--- src/rtl/mpu_sampler.sv ---
// Periodic MPU6050 register-burst sampler driving a byte-level I2C master.
// Define MPU_WHOAMI_CHECK_EN to verify WHO_AM_I (0x75 == 0x68) before waking the device.
module mpu_sampler #(
  parameter logic [6:0]  SLAVE_ADDR = 7'h68,
  parameter int unsigned NUM_REGS   = 14,
  parameter logic [7:0]  BASE_REG   = 8'h3B,
  parameter int unsigned PERIOD     = 500,
  parameter int unsigned TIMEOUT    = 1000
) (
  input  logic                  clk_i,
  input  logic                  rst_ni,
  input  logic                  enable_i,
  output logic                  i2c_req_o,
  output logic                  i2c_rw_o,
  output logic [6:0]            i2c_slave_addr_o,
  output logic [7:0]            i2c_reg_addr_o,
  output logic [7:0]            i2c_wdata_o,
  input  logic                  i2c_done_i,
  input  logic                  i2c_nack_i,
  input  logic [7:0]            i2c_rdata_i,
  output logic [NUM_REGS*8-1:0] sample_data_o,
  output logic                  sample_valid_o,
  output logic                  busy_o,
  output logic                  error_o
);

  localparam int unsigned IdxW = (NUM_REGS > 1) ? $clog2(NUM_REGS) : 1;
  localparam int unsigned SelW = $clog2(NUM_REGS * 8);
  localparam int unsigned CntW = $clog2(PERIOD + 1);
  localparam int unsigned TmoW = $clog2(TIMEOUT + 1);
  localparam logic [IdxW-1:0] IdxLast = IdxW'(NUM_REGS - 1);

  typedef enum logic [2:0] {
    StIdle, StCheck, StWake, StWait, StRead, StPublish, StError
  } state_e;

  state_e                state_q;
  logic [IdxW-1:0]       idx_q;
  logic [CntW-1:0]       cnt_q;
  logic [CntW-1:0]       el_q;
  logic [TmoW-1:0]       tmo_q;
  logic                  req_q;
  logic                  rw_q;
  logic [7:0]            reg_q;
  logic [7:0]            wdata_q;
  logic [NUM_REGS*8-1:0] shadow_q;
  logic [NUM_REGS*8-1:0] data_q;
  logic                  valid_q;
  logic                  error_q;

  logic                  txn_rw;
  logic [7:0]            txn_reg;
  logic [7:0]            txn_wdata;
  logic [SelW-1:0]       sel;
  logic [NUM_REGS*8-1:0] shadow_merged;
  logic [CntW-1:0]       reload;
  logic [31:0]           el_ext;
  logic                  timeout_hit;

  always_comb begin
    txn_rw    = 1'b1;
    txn_reg   = BASE_REG + 8'(idx_q);
    txn_wdata = 8'h00;
    if (state_q == StWake) begin
      txn_rw  = 1'b0;
      txn_reg = 8'h6B;
    end
`ifdef MPU_WHOAMI_CHECK_EN
    if (state_q == StCheck) begin
      txn_reg = 8'h75;
    end
`endif
  end

  always_comb begin
    sel           = SelW'({idx_q, 3'b000});
    shadow_merged = shadow_q;
    shadow_merged[sel +: 8] = i2c_rdata_i;
  end

  // el_q counts edges since the burst started; the WAIT reload keeps starts PERIOD apart.
  always_comb begin
    el_ext = 32'(el_q);
    if (el_ext + 32'd2 >= PERIOD) begin
      reload = '0;
    end else begin
      reload = CntW'(PERIOD - 32'd2 - el_ext);
    end
    timeout_hit = (tmo_q == TmoW'(TIMEOUT - 1));
  end

  always_ff @(posedge clk_i or negedge rst_ni) begin
    if (!rst_ni) begin
      state_q  <= StIdle;
      idx_q    <= '0;
      cnt_q    <= '0;
      el_q     <= '0;
      tmo_q    <= '0;
      req_q    <= 1'b0;
      rw_q     <= 1'b1;
      reg_q    <= 8'h00;
      wdata_q  <= 8'h00;
      shadow_q <= '0;
      data_q   <= '0;
      valid_q  <= 1'b0;
      error_q  <= 1'b0;
    end else begin
      valid_q <= 1'b0;
      if (!enable_i) begin
        state_q <= StIdle;
        req_q   <= 1'b0;
        error_q <= 1'b0;
      end else begin
        if (el_q != CntW'(PERIOD)) begin
          el_q <= el_q + 1'b1;
        end
        unique case (state_q)
          StIdle: begin
`ifdef MPU_WHOAMI_CHECK_EN
            state_q <= StCheck;
`else
            state_q <= StWake;
`endif
          end
`ifdef MPU_WHOAMI_CHECK_EN
          StCheck, StWake, StRead: begin
`else
          StWake, StRead: begin
`endif
            if (!req_q) begin
              req_q   <= 1'b1;
              tmo_q   <= '0;
              rw_q    <= txn_rw;
              reg_q   <= txn_reg;
              wdata_q <= txn_wdata;
            end else if (i2c_done_i) begin
              req_q <= 1'b0;
              if (i2c_nack_i) begin
                state_q <= StError;
                error_q <= 1'b1;
`ifdef MPU_WHOAMI_CHECK_EN
              end else if (state_q == StCheck) begin
                if (i2c_rdata_i == 8'h68) begin
                  state_q <= StWake;
                end else begin
                  state_q <= StError;
                  error_q <= 1'b1;
                end
`endif
              end else if (state_q == StWake) begin
                state_q <= StWait;
                cnt_q   <= CntW'(PERIOD - 1);
              end else begin
                shadow_q <= shadow_merged;
                if (idx_q == IdxLast) begin
                  data_q  <= shadow_merged;
                  valid_q <= 1'b1;
                  state_q <= StPublish;
                end else begin
                  idx_q <= idx_q + 1'b1;
                end
              end
            end else if (timeout_hit) begin
              req_q   <= 1'b0;
              state_q <= StError;
              error_q <= 1'b1;
            end else begin
              tmo_q <= tmo_q + 1'b1;
            end
          end
          StWait: begin
            if (cnt_q == '0) begin
              state_q <= StRead;
              idx_q   <= '0;
              el_q    <= '0;
            end else begin
              cnt_q <= cnt_q - 1'b1;
            end
          end
          StPublish: begin
            state_q <= StWait;
            cnt_q   <= reload;
          end
          StError: begin
            req_q   <= 1'b0;
            error_q <= 1'b1;
          end
          default: state_q <= StIdle;
        endcase
      end
    end
  end

  assign i2c_req_o        = req_q;
  assign i2c_rw_o         = rw_q;
  assign i2c_slave_addr_o = SLAVE_ADDR;
  assign i2c_reg_addr_o   = reg_q;
  assign i2c_wdata_o      = wdata_q;
  assign sample_data_o    = data_q;
  assign sample_valid_o   = valid_q;
  assign busy_o           = (state_q != StIdle) && (state_q != StError);
  assign error_o          = error_q;

endmodule

--- config.mk ---
export PLATFORM = asap7
export DESIGN_NAME = mpu_sampler
export DESIGN_NICKNAME = d
export VERILOG_FILES = /design/src/rtl/mpu_sampler.sv
export SDC_FILE = /design/constraint.sdc
export NUM_CORES = 1
export LEC_CHECK = 0
export BUFFER_PORTS_ARGS = -buffer_cell BUFx2_ASAP7_75t_R
export CAP_MARGIN = 20
export CORE_MARGIN = 2.5
export CORE_UTILIZATION = 46
export CORNER = TC
export CTS_BUF_LIST = BUFx8_ASAP7_75t_R
export CTS_CLUSTER_DIAMETER = 30
export DETAILED_ROUTE_END_ITERATION = 10
export PLACE_DENSITY = 0.67
export SYNTH_ARGS = -nofsm -noshare
export SYNTH_HDL_FRONTEND = slang
export SYNTH_SLANG_ARGS = --single-unit
--- constraint.sdc ---
# times in ps, capacitances in fF
create_clock -name clk_i -period 370 [get_ports clk_i]
set_input_delay 18.5 -clock clk_i [delete_from_list [all_inputs] [get_ports clk_i]]
set_output_delay 18.5 -clock clk_i [all_outputs]
set_load 0.5 [all_outputs]
== Word level (Yosys, flattened, before mapping) ==
Index checks and enable logic that the tools add are counted.
Word-level totals
  output and inout port bits: 140
  logic and storage cells: 117
  flip-flop bits (word level): 271
  input bits: 13
Cells by class
  multiplexer cells: 50
  shift operators: 2
  bitwise gates (word level): 3
  equal/unequal tests: 26
  $add $sub $neg: 8
  $lt $le $gt $ge: 1
  reductions and logical operators: 15
Operator list (count)
  bitwise mux 112 bit: 1
  variable shift 8 x 9 -> 112 bit, first input constant: 1
  indexed part select 8 x 9 -> 112 bit: 1
  two-way mux 9 bit: 9
  two-way mux 10 bit: 3
  one-hot mux 9 bit (3 select lines): 1
  two-way mux 3 bit: 8
  two-way mux 4 bit: 6
  inequality test 2 bit, second input constant: 11
  two-way mux 1 bit: 17
  one-hot mux 3 bit (5 select lines): 1
  AND reduction 7 bit: 2
  adder 10 x 1 -> 10 bit, second input constant: 1
  adder 9 x 2 -> 10 bit, second input constant: 1
  equality test 10 bit, second input constant: 1
  greater-or-equal comparator 10 x 9 -> 1 bit, second input constant: 1
  adder 9 x 1 -> 9 bit, second input constant: 1
  equality test 3 bit, second input constant: 3
  zero test 9 bit: 1
  inequality test 3 bit, second input constant: 3
  inequality test 9 bit, second input constant: 1
  negator 7 -> 9 bit: 1
  subtractor 9 x 1 -> 9 bit, second input constant: 1
  subtractor 9 bit, first input constant: 1
  other kinds (21): 28

== Longest topological paths before layout ==
Gate-level depths: netlist of the first run.
  word-level depth: 8
  depth in mapped cells: 11
  depth with buffers taken out: 7

== Least setup slack after synthesis of the first run ==
No wires, ideal clock.
  path type: flip-flop to flip-flop
  start: register cnt_q[0]
  end: register cnt_q[0]
  cell stages (with the launch flop): 9
  path slack: 46.7 ps
  path buffers: 2
  setup time: 26.3 ps
  data arrival time: 297.0 ps
  period minus slack after synthesis: 323.3 ps
  data required time: 343.7 ps
  cell sequence: DFFASRHQNx1 AND4x2 AND3x4 AND3x1 BUFx3 AOI21x1 BUFx6f OA211x2 AOI21x1
On the way
  cells in the longest elaborated chain, start to end: 3
  elaborated cells between the ends (all ways): 6
  those cells by class: add/sub: 1; eq/ne: 1; mux: 2; reduce/logical: 2
RTL lines
  start, declared: RTL line 39  | logic [CntW-1:0] cnt_q;
  start signal, assigned: RTL line 152  | cnt_q <= CntW'(PERIOD - 1);
  start signal, assigned: RTL line 177  | cnt_q <= cnt_q - 1'b1;
  start signal, assigned: RTL line 182  | cnt_q <= reload;
  subtractor 9 x 1 -> 9 bit or zero test 9 bit (tied branches): RTL line 177, 172
  two-way mux 9 bit or inequality test 2 bit (tied branches)
  one-hot mux 9 bit (3 select lines) or AND reduction 7 bit (tied branches)
Parallel ways exist; a longest one is shown, timed or not. The select of a mux whose other input is x is not followed.
A chain may end at the register's enable or synchronous reset.

== Final worst setup path of the first run ==
  start: register state_q[2]
  end: register data_q[25], in the netlist sample_data_o[25]
On the way
  cells in the longest elaborated chain, start to end: 3
  elaborated cells between the ends (all ways): 5
  those cells by class: eq/ne: 2; bitwise: 1; reduce/logical: 2
RTL lines
  start, declared: RTL line 37  | state_e state_q;
  start signal, assigned: RTL line 94  | state_q <= StIdle;
  start signal, assigned: RTL line 110  | state_q <= StIdle;
  start signal, assigned: RTL line 122  | state_q <= StWake;
  equality test 3 x 2 -> 1 bit or equality test 3 bit (tied branches): RTL line 117, 150
  OR reduction 2 bit or inverter 1 bit (tied branches)
  AND reduction 7 bit (no line) (*)
  end signal, assigned: RTL line 156  | data_q <= shadow_merged;
  end, declared: RTL line 47  | logic [NUM_REGS*8-1:0] data_q;
Mark *: on every way between the ends. The rest lies on a longest branch, timed or not.

==> PnR_summary.wiki, run 1 <==
{| class="wikitable"
! Metric !! Value
|-
| Result of the run || finished with violations
|-
| Violations in the final reports || negative setup slack
|-
| Critical path endpoint category || flip-flop
|-
| Setup slack on the worst flop-to-flop path || -14 ps
|-
| Initial drt markers || 479
|-
| Critical Path AT || 439 ps
|-
| Wire length of the first global-routing pass || 6.70 mm
|-
| Final core utilization || 55.0%
|-
| Peak supply drop || 0.00320 V
|-
| Crit path to || sample_data_o[25]
|-
| Launch point of the worst reg-to-reg path || state_q[2]
|-
| Final hold slack || 4.47 ps
|-
| Top library cells by usage in the layout, fill and taps aside || TIEHIx1_ASAP7_75t_R (265), DFFASRHQNx1_ASAP7_75t_R (262), INVx1_ASAP7_75t_R (166)
|-
| Number of max-cap violations || 0
|-
| Area occupied by registers || 99.3 um2
|-
| Synth-to-Final Area Change || 16.6%
|-
| Number of rows created at floorplan || 74
|-
| Required time worst endpoint || 425 ps
|-
| CTS Buf Count || 34
|-
| Post-Synthesis Cells || 1,286
|-
| Die Wd || 25.4 um
|-
| Most frequent standard cell in the layout excluding fill and tap cells || TIEHIx1_ASAP7_75t_R
|-
| Final number of max-transition violations || 0
|-
| Tightest Hold Check Type || input port to flip-flop
|-
| Worst clock skew on the final layout || 6.33 ps
|-
| Overall power after layout || 0.00201 W
|-
| DRC || 0
|-
| Worst setup timing slack at the placement stage || 21.9 ps
|-
| WL per Instance || 2.33 um
|-
| Top cells by area, synth || DFFASRHQNx1_ASAP7_75t_R (52%), AOI21x1_ASAP7_75t_R (6.7%), AO21x1_ASAP7_75t_R (5.2%)
|-
| Critical-path maximum fanout || 96
|-
| Cell leakage power || 186 nW
|-
| Clock Sinks || 262
|-
| Antenna fix cells || 0
|-
| # placed instances || 1,770
|-
| Post-detail-place hpwl || 2.90 mm
|-
| Worst setup path startpoint || state_q[2]
|-
| Total power per unit cell area || 9000 nW/um2
|-
| Critical Path Source Type || flip-flop
|-
| Transition time at the pin with the least slew margin || 280 ps
|-
| Post-Syn Area || 192 um2
|-
| Routed via count divided by cell count || 7.12
|-
| Count of antenna-violating nets left after detailed routing || 0
|-
| Level count of the clock H-tree || 2
|-
| Final global-route overflow total || 0
|-
| Final setup viols || 30
|-
| Global Route Usage Sum || 7.97%
|-
| Syn. warnings || 1
|-
| Worst path setup slack after routing || -14.4 ps
|-
| Number of global-route vias before repair || 12,000
|-
| Clock Root Buffer || BUFx8_ASAP7_75t_R
|-
| Count of different cell masters after synthesis || 41
|-
| Clk Latency, worst-skew pair || 84 ps
|-
| CTS clk-pin slew, worst paths || 16 ps
|-
| FF-to-FF End || sample_data_o[25]
|-
| Number of filler cells placed in the layout || 2,164
|-
| Fmax || 2600 MHz
|-
| Final Hold Violating Endpoints || 0
|-
| Path depth of the worst reg2reg path || 6
|-
| Max transition margin || 12.6%
|-
| Most frequently used flop master after synthesis || DFFASRHQNx1_ASAP7_75t_R
|-
| Number of I/O port buffers || 136
|-
| Multi-input gate area || 76.4 um2
|-
| I/O pins || 153
|-
| Share of cells above drive strength 1 || 25.8%
|-
| Largest net degree at the start of global routing || 97
|-
| Floorplan die height || 25.4 um
|-
| Cell taking the most area after synthesis || DFFASRHQNx1_ASAP7_75t_R
|-
| Clk buf depth || 3
|-
| Register bit total from synthesis || 262
|-
| Min cycle time layout || 384 ps
|-
| Synth async-reset ratio || 100%
|-
| Share of synthesized area occupied by flip-flops and latches || 51.7%
|-
| Starting utilization of the core area || 47.2%
|-
| Vias after detailed routing || 13,300
|-
| Detailed Routing Iterations Pass 1 || 4
|-
| Share of the cycle needed by the critical path after routing || 104%
|-
| DIE AREA || 647 um2
|-
| Weighted congestion at the end of routability-driven global placement || 0.553
|-
| Post-layout instance count excluding filler cells || 1,863
|-
| Core region area || 407 um2
|-
| Average instance area after synthesis || 0.149 um2
|-
| Fin nets || 1,703
|-
| CTS tree || done
|-
| Final routed wirelength across all metal layers || 4.33 mm
|-
| Category of the most critical setup path || flip-flop to flip-flop
|-
| Area share of the largest cell type after synthesis || 51.7%
|}
cell type report:
| class | instances | area share, % |
|---|---|---|
| sequential | 262 | 44.4 |
| tap | 148 | 1.93 |
| multi-input combinational | 747 | 34.1 |
| clock inverter | 20 | 0.515 |
| tie | 278 | 5.43 |
| inverter | 158 | 3.12 |
| timing repair buffer | 209 | 7.31 |
| clock buffer | 41 | 3.20 |
routing by layer:
layer  vias to the layer above  global-route usage (%)  wire length [um]
M7                           -                       0                 0
M6                           0                       0                 0
M5                           0                    1.74               131
M4                         131                    2.70               459
M3                         787                    16.2              2170
M2                        7528                    18.2              1570
M1                        4816                       -                 -
what timing repair did:
| item | CTS | global route |
|---|---|---|
| hold buffers | 30 | 0 |
| setup buffers | 0 | 2 |
| hold endpoints to repair | 137 | 0 |
| setup endpoints to repair | 0 | 71 |
cells in the mapped netlist (8+ instances only):
cell and count:
AND2x2_ASAP7_75t_R 36, AND3x1_ASAP7_75t_R 29, AND4x1_ASAP7_75t_R 12, AND5x1_ASAP7_75t_R 24, AO21x1_ASAP7_75t_R 114, AOI21x1_ASAP7_75t_R 111
BUFx2_ASAP7_75t_R 91, BUFx3_ASAP7_75t_R 16, BUFx4f_ASAP7_75t_R 8, DFFASRHQNx1_ASAP7_75t_R 262, INVx1_ASAP7_75t_R 156, NAND2x1_ASAP7_75t_R 104
NOR2x1_ASAP7_75t_R 97, OA211x2_ASAP7_75t_R 82, OA21x2_ASAP7_75t_R 27, OAI21x1_ASAP7_75t_R 22, OR3x1_ASAP7_75t_R 16, OR5x1_ASAP7_75t_R 12
XOR2x2_ASAP7_75t_R 9
sequential cells by signal, summed over array words and instances, names as in the netlist:
name and flops:
shadow_q 104, i2c_reg_addr_o 7, i2c_rw_o 1, error_o 1, cnt_q 9, el_q 9, sample_data_o 112, sample_valid_o 1
tmo_q 10, state_q 3, i2c_req_o 1, idx_q 4
worst min-delay path by stage:
| stage | from | end | slack [ps] | cells after the start |
|---|---|---|---|---|
| 2_1_floorplan | rst_ni | i2c_rw_o | -8 | 0 |
| 3_3_place_gp | rst_ni | sample_valid_o | 31 | 1 |
| 3_5_place_dp | rst_ni | sample_valid_o | 31 | 1 |
| 4_1_cts | i2c_rdata_i[3] | shadow_q[83] | 0.1 | 3 |
| 5_1_grt | i2c_rdata_i[3] | shadow_q[99] | 0.3 | 3 |
| 6_report | i2c_rdata_i[3] | shadow_q[35] | 4 | 3 |
power by group:
part	total [W]	switching (W)	internal [W]
combinational	0.000465	0.000269	0.000196
clock	0.000704	0.000316	0.000388
sequential	0.000846	0.0000604	0.000785
critical path, stage by stage (launching register included):
cell and delay, ps:
DFFASRHQNx1_ASAP7_75t_R 86, INVx4_ASAP7_75t_R 24, AND2x4_ASAP7_75t_R 28, AND3x1_ASAP7_75t_R 39, NAND2x2_ASAP7_75t_R 17, BUFx6f_ASAP7_75t_R 58
AOI21x1_ASAP7_75t_R 35
through the flow:
| step | TNS (ps) | instance area (um2) |
|---|---|---|
| 5_1_grt | -1.65 | 224 |
| 3_5_place_dp | 0 | 213 |
| 2_1_floorplan | 0 | 204 |
| 4_1_cts | 0 | 224 |
| 3_3_place_gp | 0 | 213 |
| 6_report | -213 | 224 |
kinds of logic after synthesis:
| logic type | after synthesis | synth area share, % |
|---|---|---|
| compound gates | 377 | 21.3 |
| simple gates | 353 | 17.1 |
| buf+inv | 275 | 8.46 |
| flops | 262 | 51.7 |
| xor+xnor | 15 | 1.26 |
| fa+ha+maj | 2 | 0.137 |
| other cells | 2 | 0.0456 |
No activity file was read; power rests on OpenSTA's default activity.
==> inputs of run 2 (changes only) <==
--- a/config.mk
+++ b/config.mk
@@ -7,6 +7,7 @@
 export LEC_CHECK = 0
 export BUFFER_PORTS_ARGS = -buffer_cell BUFx2_ASAP7_75t_R
 export CAP_MARGIN = 20
+export CORE_ASPECT_RATIO = 1.5
 export CORE_MARGIN = 2.5
 export CORE_UTILIZATION = 46
 export CORNER = TC
==> run 2 against run 1 <==
  * The run now ends clean
  * Critical path depth is the same
  * Largest power group unchanged
  * Maximum frequency grew 7.8%
  * Hold slack lost 0.46 ps
  * Worst setup slack gained 28 ps
  * Clock skew grew 0.080 ps
  * Critical endpoint is now sample_data_o[64]
  * Sequential share of layout area is essentially flat
  * Clock-buffer cell count shrank 1
  * Die area grew 0.64%
  * Cell count grew 1.2%
  * Core utilization shrank 0.20 points
  * Total power shrank 1.7%
  * Non-clock buffer count shrank 5
  * Largest cell class unchanged
==> PnR_summary.wiki, run 2 (same netlist as run 1, synthesis figures left out) <==
{| class="wikitable"
! Metric !! Value
|-
| Result of the run || complete, no violations
|-
| Fmax || 2810 MHz (+7.8%)
|-
| Top library cells by usage in the layout, fill and taps aside || TIEHIx1_ASAP7_75t_R (265), DFFASRHQNx1_ASAP7_75t_R (262), INVx1_ASAP7_75t_R (164)
|-
| Weighted congestion at the end of routability-driven global placement || 0.542 (-1.9%)
|-
| Die Wd || 21.7 um (-15%)
|-
| M4 usage || 1.86% (-0.83 points)
|-
| Tightest Hold Check Type || input port to async pin
|-
| Initial drt markers || 278 (-42%)
|-
| Number of rows created at floorplan || 91 (+23%)
|-
| Final number of max-transition violations || 0 (unchanged)
|-
| Final Hold Violating Endpoints || 0 (unchanged)
|-
| # placed instances || 1,803 (+1.9%)
|-
| Global-route M3 utilization || 15.6% (-0.69 points)
|-
| Number of I/O port buffers || 136 (unchanged)
|-
| Clk buf depth || 3 (unchanged)
|-
| Post-detail-place hpwl || 2.92 mm (+0.48%)
|-
| Setup TNS Final || 0 ps (+213 ps)
|-
| Transition time at the pin with the least slew margin || 248 ps (-31.5 ps)
|-
| Critical-path maximum fanout || 96 (unchanged)
|-
| Share of the cycle needed by the critical path after routing || 96.3% (-7.5 points)
|-
| Required time worst endpoint || 427 ps (+2 ps)
|-
| Number of global-route vias before repair || 11,600 (-2.8%)
|-
| Largest net degree at the start of global routing || 97 (unchanged)
|-
| Max FFs per register || 112 (unchanged)
|-
| Starting utilization of the core area || 47.0% (-0.22 points)
|-
| Setup repair after global routing missed its margin || no
|-
| Max transition margin || 22.5% (+9.8 points)
|-
| CTS tree || done
|-
| Multi-input gate area || 76.4 um2 (unchanged)
|-
| Level count of the clock H-tree || 1 (-1)
|-
| WL per Instance || 2.22 um (-4.5%)
|-
| DIE AREA || 651 um2 (+0.64%)
|-
| CTS Buf Count || 30 (-12%)
|-
| Core region area || 409 um2 (+0.47%)
|-
| Peak supply drop || 0.00473 V (+48%)
|-
| Routed via count divided by cell count || 6.93 (-2.6%)
|-
| Worst clock skew on the final layout || 6.41 ps (+0.0803 ps)
|-
| Critical Path AT || 413 ps (-26 ps)
|-
| Antenna fix cells || 0 (unchanged)
|-
| Critical Path Source Type || flip-flop
|-
| Final routed wirelength across all metal layers || 4.19 mm (-3.3%)
|-
| Share of cells above drive strength 1 || 25.4% (-0.41 points)
|-
| Post-layout instance count excluding filler cells || 1,885 (+1.2%)
|-
| CTS clk-pin slew, worst paths || 16 ps (about the same)
|-
| Number of max-cap violations || 0 (unchanged)
|-
| Clock Sinks || 262 (unchanged)
|-
| Area occupied by registers || 99.3 um2 (unchanged)
|-
| Count of antenna-violating nets left after detailed routing || 0 (unchanged)
|-
| Category of the most critical setup path || flip-flop to flip-flop
|-
| Final setup viols || 0 (-100%)
|-
| Cell leakage power || 186 nW (-0.26%)
|-
| Global-route layer with the greatest usage || M2
|-
| Critical path endpoint category || flip-flop
|-
| Floorplan die height || 30.0 um (+18%)
|-
| Final global-route overflow total || 0 (unchanged)
|-
| Total power per unit cell area || 8840 nW/um2 (-1.8%)
|-
| Vias after detailed routing || 13,100 (-1.5%)
|-
| DRC || 0 (unchanged)
|-
| Min cycle time layout || 356 ps (-27.9 ps)
|-
| Wire length of the first global-routing pass || 6.47 mm (-3.4%)
|-
| Global Route Usage Sum || 7.50% (-0.47 points)
|-
| I/O pins || 153 (unchanged)
|-
| Most frequent standard cell in the layout excluding fill and tap cells || TIEHIx1_ASAP7_75t_R
|-
| Synth-to-Final Area Change || 16.7%
|-
| Clock Root Buffer || BUFx8_ASAP7_75t_R
|-
| Fin nets || 1,694 (-0.53%)
|-
| Detailed Routing Iterations Pass 1 || 4 (unchanged)
|-
| M2 Usage GRT || 17.4% (-0.81 points)
|-
| Clk Latency, worst-skew pair || 86 ps (+2 ps)
|-
| Number of filler cells placed in the layout || 2,152 (-0.55%)
|}
-- run 2: cell types whose count changed in the layout (fill, tap and decap cells not counted), moves of 2 or more --
cell,previous run,this run
BUFx3_ASAP7_75t_R,38,36
INVx1_ASAP7_75t_R,166,164
BUFx2_ASAP7_75t_R,164,159
INVx2_ASAP7_75t_R,5,3
-- run 2: worst max-delay path, cell delays in order, from the launching register on --
cell,delay [ps]
DFFASRHQNx1_ASAP7_75t_R,79
INVx4_ASAP7_75t_R,22
AND2x4_ASAP7_75t_R,28
AND3x1_ASAP7_75t_R,40
NAND2x2_ASAP7_75t_R,18
BUFx6f_ASAP7_75t_R,49
AOI21x1_ASAP7_75t_R,34
-- run 2: layout make-up --
cell class | instances | area share [%]
repair buffers | 204 | 7.22
multi-input cells | 747 | 34.1
clock buffers | 40 | 3.12
flip-flops and latches | 262 | 44.3
tie cells | 278 | 5.43
clock inverters | 14 | 0.338
inverters | 158 | 3.12
well taps | 182 | 2.37
-- run 2: worst paths after layout --
| check | start | to | slack, ps | cells after the start |
|---|---|---|---|---|
| setup / recovery | state_q[2] | sample_data_o[64] | 14 | 6 |
| hold / removal | rst_ni | idx_q[3] | 4 | 5 |
| setup reg to reg | state_q[2] | sample_data_o[64] | 14 | 6 |
| hold reg to reg | sample_data_o[107] | sample_data_o[107] | 56 | 1 |
| max in group asynchronous | rst_ni | i2c_rw_o | 265 | 5 |
| min in group clk_i | i2c_rdata_i[4] | shadow_q[36] | 5 | 3 |
-- run 2: metal layers --
metal	wire length, um	share of wire (%)
M4	388	9.3
M2	1560	37
M3	2110	50
M5	125	3.0
M7	0	0
M6	0	0
-- run 2: timing repair --
| item | in CTS | in global routing |
|---|---|---|
| endpoints found under the hold margin | 147 | 3 |
| hold buffers | 23 | 2 |
| setup buffers | 0 | 3 |
| setup endpoints to repair | 0 | 43 |
-- run 2: metrics by stage --
step	hold slack [ps]	setup slack, ps	power, W	util (%)	instance area, um2
after CTS	0.298	5.08	0.00198	54.7	224
after detailed placement	33.4	13.4	0.00132	52.4	214
after global placement	25.0	19.3	0.00131	52.4	214
final	4.01	13.5	0.00198	54.8	224
after global routing	0.137	5.64	0.00204	54.8	224
after floorplan	-8.17	46.7	0.00122	-	204
-- run 2: report_power, final --
group,switching [W],internal (W)
logic,0.000269,0.000198
registers,0.0000598,0.000785
clock network,0.000296,0.000372
==> inputs of run 3 (changes only) <==
--- a/config.mk
+++ b/config.mk
@@ -5,16 +5,17 @@
 export SDC_FILE = /design/constraint.sdc
 export NUM_CORES = 1
 export LEC_CHECK = 0
+export ABC_AREA = 1
 export BUFFER_PORTS_ARGS = -buffer_cell BUFx2_ASAP7_75t_R
 export CAP_MARGIN = 20
 export CORE_ASPECT_RATIO = 1.5
-export CORE_MARGIN = 2.5
+export CORE_MARGIN = 3
 export CORE_UTILIZATION = 46
 export CORNER = TC
 export CTS_BUF_LIST = BUFx8_ASAP7_75t_R
 export CTS_CLUSTER_DIAMETER = 30
 export DETAILED_ROUTE_END_ITERATION = 10
-export PLACE_DENSITY = 0.67
+export PLACE_DENSITY = 0.66
 export SYNTH_ARGS = -nofsm -noshare
 export SYNTH_HDL_FRONTEND = slang
 export SYNTH_SLANG_ARGS = --single-unit
==> run 3 against run 2 <==
  * Global-route usage is 0.11 points lower
  * Critical path depth is 1 higher
  * Die area is 16% higher
  * Area after synthesis is 9.4% higher
  * Sequential cell count is 8 higher
  * Via count is 8.8% higher
  * Register-to-register slack better by 24 ps
  * Sequential power is 41% higher
  * Clock skew is 0.24 ps higher
  * First-iteration DRC count is 4.0% higher
  * Clock-buffer cell count is 2 higher
  * Worst setup slack better by 24 ps
  * Largest power group is now combinational logic
  * Highest routed layer unchanged
==> PnR_summary.wiki, run 3 <==
{| class="wikitable"
! Metric !! Value
|-
| Required time worst endpoint || 432 ps (+5 ps)
|-
| Overall power after layout || 0.00311 W (+57%)
|-
| CTS tree || done
|-
| Most frequent standard cell in the layout excluding fill and tap cells || NOR2x1_ASAP7_75t_R
|-
| Final number of max-transition violations || 0 (unchanged)
|-
| Part of the total power dissipated in the clock network || 22.2% (-12 points)
|-
| Register bit total from synthesis || 270 (+3.1%)
|-
| Final global-route overflow total || 0 (unchanged)
|-
| DIE AREA || 755 um2 (+16%)
|-
| Max transition margin || 46.9% (+24 points)
|-
| Setup slack on the worst flop-to-flop path || 37 ps (+24 ps)
|-
| Number of rows created at floorplan || 96 (+5.5%)
|-
| Result of the run || complete, no violations
|-
| Top library cells by usage in the layout, fill and taps aside || NOR2x1_ASAP7_75t_R (332), TIEHIx1_ASAP7_75t_R (273), DFFASRHQNx1_ASAP7_75t_R (270)
|-
| Min cycle time layout || 333 ps (-23.5 ps)
|-
| Starting utilization of the core area || 46.6% (-0.36 points)
|-
| Cell leakage power || 189 nW (+1.8%)
|-
| Multi-input gate area || 91.0 um2 (+19%)
|-
| Pint || 0.00196 W (+44%)
|-
| Post-Synthesis Cells || 1,523 (+18%)
|-
| Vias after detailed routing || 14,200 (+8.8%)
|-
| Power share of the sequential group || 38.2% (-4.4 points)
|-
| Combinational Power Share || 39.6% (+16 points)
|-
| Wire length of the first global-routing pass || 7.29 mm (+13%)
|-
| Initial drt markers || 289 (+4.0%)
|-
| Syn. warnings || 1 (unchanged)
|-
| Final setup viols || 0 (unchanged)
|-
| Clk Latency, worst-skew pair || 87 ps (about the same)
|-
| Number of I/O port buffers || 136 (unchanged)
|-
| Antenna fix cells || 0 (unchanged)
|-
| Die Wd || 23.5 um (+8.2%)
|-
| Total power per unit cell area || 12,800 nW/um2 (+45%)
|-
| Number of filler cells placed in the layout || 2,447 (+14%)
|-
| Clk buf depth || 3 (unchanged)
|-
| Routed via count divided by cell count || 6.67 (-3.8%)
|-
| Final Hold Violating Endpoints || 0 (unchanged)
|-
| Floorplan die height || 32.2 um (+7.2%)
|-
| Core region area || 451 um2 (+10%)
|-
| Area share of the largest cell type after synthesis || 48.7% (-3.0 points)
|-
| Largest net degree at the start of global routing || 60 (-38%)
|-
| Final hold slack || 4.88 ps (+0.872 ps)
|-
| DR WL M3 || 2.49 mm (+18%)
|-
| WL per Instance || 2.24 um (+0.76%)
|-
| Critical Path Source Type || flip-flop
|-
| Number of max-cap violations || 0 (unchanged)
|-
| Detailed Routing Iterations Pass 1 || 4 (unchanged)
|-
| Share of cells above drive strength 1 || 19.3% (-6.1 points)
|-
| FF-to-FF End || shadow_q[22]
|-
| Number of global-route vias before repair || 13,000 (+12%)
|-
| Min-delay src || i2c_done_i
|-
| Transition time at the pin with the least slew margin || 170 ps (-78.3 ps)
|-
| Worst path setup slack after routing || 37.0 ps (+23.5 ps)
|-
| Peak supply drop || 0.00411 V (-13%)
|-
| Category of the most critical setup path || flip-flop to flip-flop
|-
| Worst setup timing slack at the placement stage || 37.3 ps (+23.9 ps)
|-
| Net switching component of the power || 0.00115 W (+84%)
|-
| Fmax || 3000 MHz (+7.1%)
|-
| Tightest Hold Check Type || input port to flip-flop
|-
| I/O pins || 153 (unchanged)
|-
| Count of antenna-violating nets left after detailed routing || 0 (unchanged)
|-
| Switching share of power || 37.1% (+5.5 points)
|-
| Final Cell Area || 243 um2 (+8.2%)
|-
| End point of the most critical hold path || tmo_q[8]
|-
| Placed Instance Area || 233 um2 (+9.0%)
|-
| CTS clk-pin slew, worst paths || 16 ps (about the same)
|-
| Synth async-reset ratio || 100% (unchanged)
|-
| CTS Buf Count || 30 (unchanged)
|-
| Number of cells traversed by the worst hold path || 6
|-
| Routed wl M4 || 464 um (+20%)
|-
| Fin nets || 1,932 (+14%)
|-
| Top cells by area, synth || DFFASRHQNx1_ASAP7_75t_R (49%), NOR2x1_ASAP7_75t_R (14%), AO21x1_ASAP7_75t_R (11%)
|-
| Share of the cycle needed by the critical path after routing || 90.0% (-6.4 points)
|-
| Area occupied by registers || 102 um2 (+3.1%)
|-
| Post-detail-place hpwl || 3.43 mm (+18%)
|-
| Path depth of the worst reg2reg path || 7 (+1)
|-
| Worst clock skew on the final layout || 6.65 ps (+0.237 ps)
|-
| Share of synthesized area occupied by flip-flops and latches || 48.7% (-3.0 points)
|-
| Top post-synthesis cells by count || NOR2x1_ASAP7_75t_R (332), DFFASRHQNx1_ASAP7_75t_R (270), AO21x1_ASAP7_75t_R (263)
|-
| Clock Root Buffer || BUFx8_ASAP7_75t_R
|-
| Post-Syn Area || 210 um2 (+9.4%)
|-
| Cell taking the most area after synthesis || DFFASRHQNx1_ASAP7_75t_R
|-
| Critical path endpoint category || flip-flop
|-
| Critical-path maximum fanout || 14 (-85%)
|-
| Critical Path AT || 395 ps (-18 ps)
|-
| Clock Sinks || 270 (+3.1%)
|-
| Uppermost layer routed || M5
|-
| Weighted congestion at the end of routability-driven global placement || 0.536 (-1.1%)
|-
| Average instance area after synthesis || 0.138 um2 (-7.6%)
|-
| Setup repair after global routing missed its margin || no
|-
| Most frequently used flop master after synthesis || DFFASRHQNx1_ASAP7_75t_R
|-
| Setup TNS Final || 0 ps (unchanged)
|-
| Global Route Usage Sum || 7.38% (-0.11 points)
|-
| Count of different cell masters after synthesis || 33 (-20%)
|-
| Final routed wirelength across all metal layers || 4.77 mm (+14%)
|-
| DRC || 0 (unchanged)
|-
| Synth-to-Final Area Change || 15.4%
|-
| M2 wire length || 1.72 mm (+9.8%)
|-
| Launch point of the worst reg-to-reg path || idx_q[0]
|-
| Level count of the clock H-tree || 1 (unchanged)
|-
| Count leader, synth || NOR2x1_ASAP7_75t_R
|}
==> run 3: repair_timing <==
item,4_1_cts,5_1_grt
setup buffers,0,0
hold buffers,14,0
endpoints found under the setup margin,0,0
hold endpoints to repair,137,0
==> run 3: power groups by stage <==
| stage | clock, W | sequential [W] | combinational (W) |
|---|---|---|---|
| 6_report | 0.000690 | 0.00119 | 0.00123 |
| 5_1_grt | 0.000727 | 0.00120 | 0.00129 |
| 4_1_cts | 0.000699 | 0.00119 | 0.00123 |
| 3_5_place_dp | 0 | 0.00121 | 0.00122 |
| 3_3_place_gp | 0 | 0.00120 | 0.00121 |
| 2_1_floorplan | 0 | 0.00118 | 0.00108 |
==> run 3: kinds of logic (layout without fill, tap and decap cells) <==
kind of cell | count (synthesis) | after routing | share of synthesized area (%)
AOI/OAI and AO/OA | 437 | 437 | 20.3
xor gates and xnor gates | 13 | 13 | 0.992
buffers and inverters | 287 | 420 | 7.94
DFF | 270 | 270 | 48.7
other | 2 | 286 | 0.0416
and+or+nand+nor | 514 | 514 | 22.1
==> run 3: worst max path at each step <==
stage | from | end | slack [ps] | cells past startpoint
global placement | idx_q[0] | sample_data_o[22] | 39 | 7
CTS | idx_q[0] | shadow_q[22] | 38 | 7
global route | idx_q[0] | shadow_q[22] | 28 | 7
floorplan | state_q[2] | i2c_reg_addr_o[1] | 59 | 9
finish | idx_q[0] | shadow_q[22] | 37 | 7
detailed placement | idx_q[0] | sample_data_o[22] | 37 | 7
==> run 3: critical path, stage by stage (launching register included) <==
cell	delay, ps
DFFASRHQNx1_ASAP7_75t_R	85
INVx2_ASAP7_75t_R	37
NOR2x1_ASAP7_75t_R	25
AND3x1_ASAP7_75t_R	26
INVx1_ASAP7_75t_R	57
NOR2x1_ASAP7_75t_R	29
AO21x1_ASAP7_75t_R	32
AOI21x1_ASAP7_75t_R	14
==> run 3: layout make-up <==
class                           instances  share of cell area, %
Inverter                              179                   3.33
Multi-Input combinational cell        964                   37.5
Clock buffer                           42                   3.03
Tie cell                              286                   5.16
Tap cell                              192                   2.31
Clock inverter                         11                  0.222
Timing Repair Buffer                  188                   6.20
Sequential cell                       270                   42.2
==> run 3: per-layer routing <==
| metal | vias to the layer above | track usage, % |
|---|---|---|
| M1 | 5299 | - |
| M5 | 0 | 1.24 |
| M3 | 797 | 16.1 |
| M6 | 0 | 0 |
| M4 | 113 | 2.06 |
| M2 | 8011 | 16.2 |
| M7 | - | 0 |
==> run 3: metrics by stage <==
step | utilization [%] | std cells
after floorplan | - | 1807
after global placement | 51.8 | 2065
after detailed placement | 51.8 | 2065
after CTS | 53.8 | 2132
after global routing | 53.8 | 2132
final | 53.8 | 2132
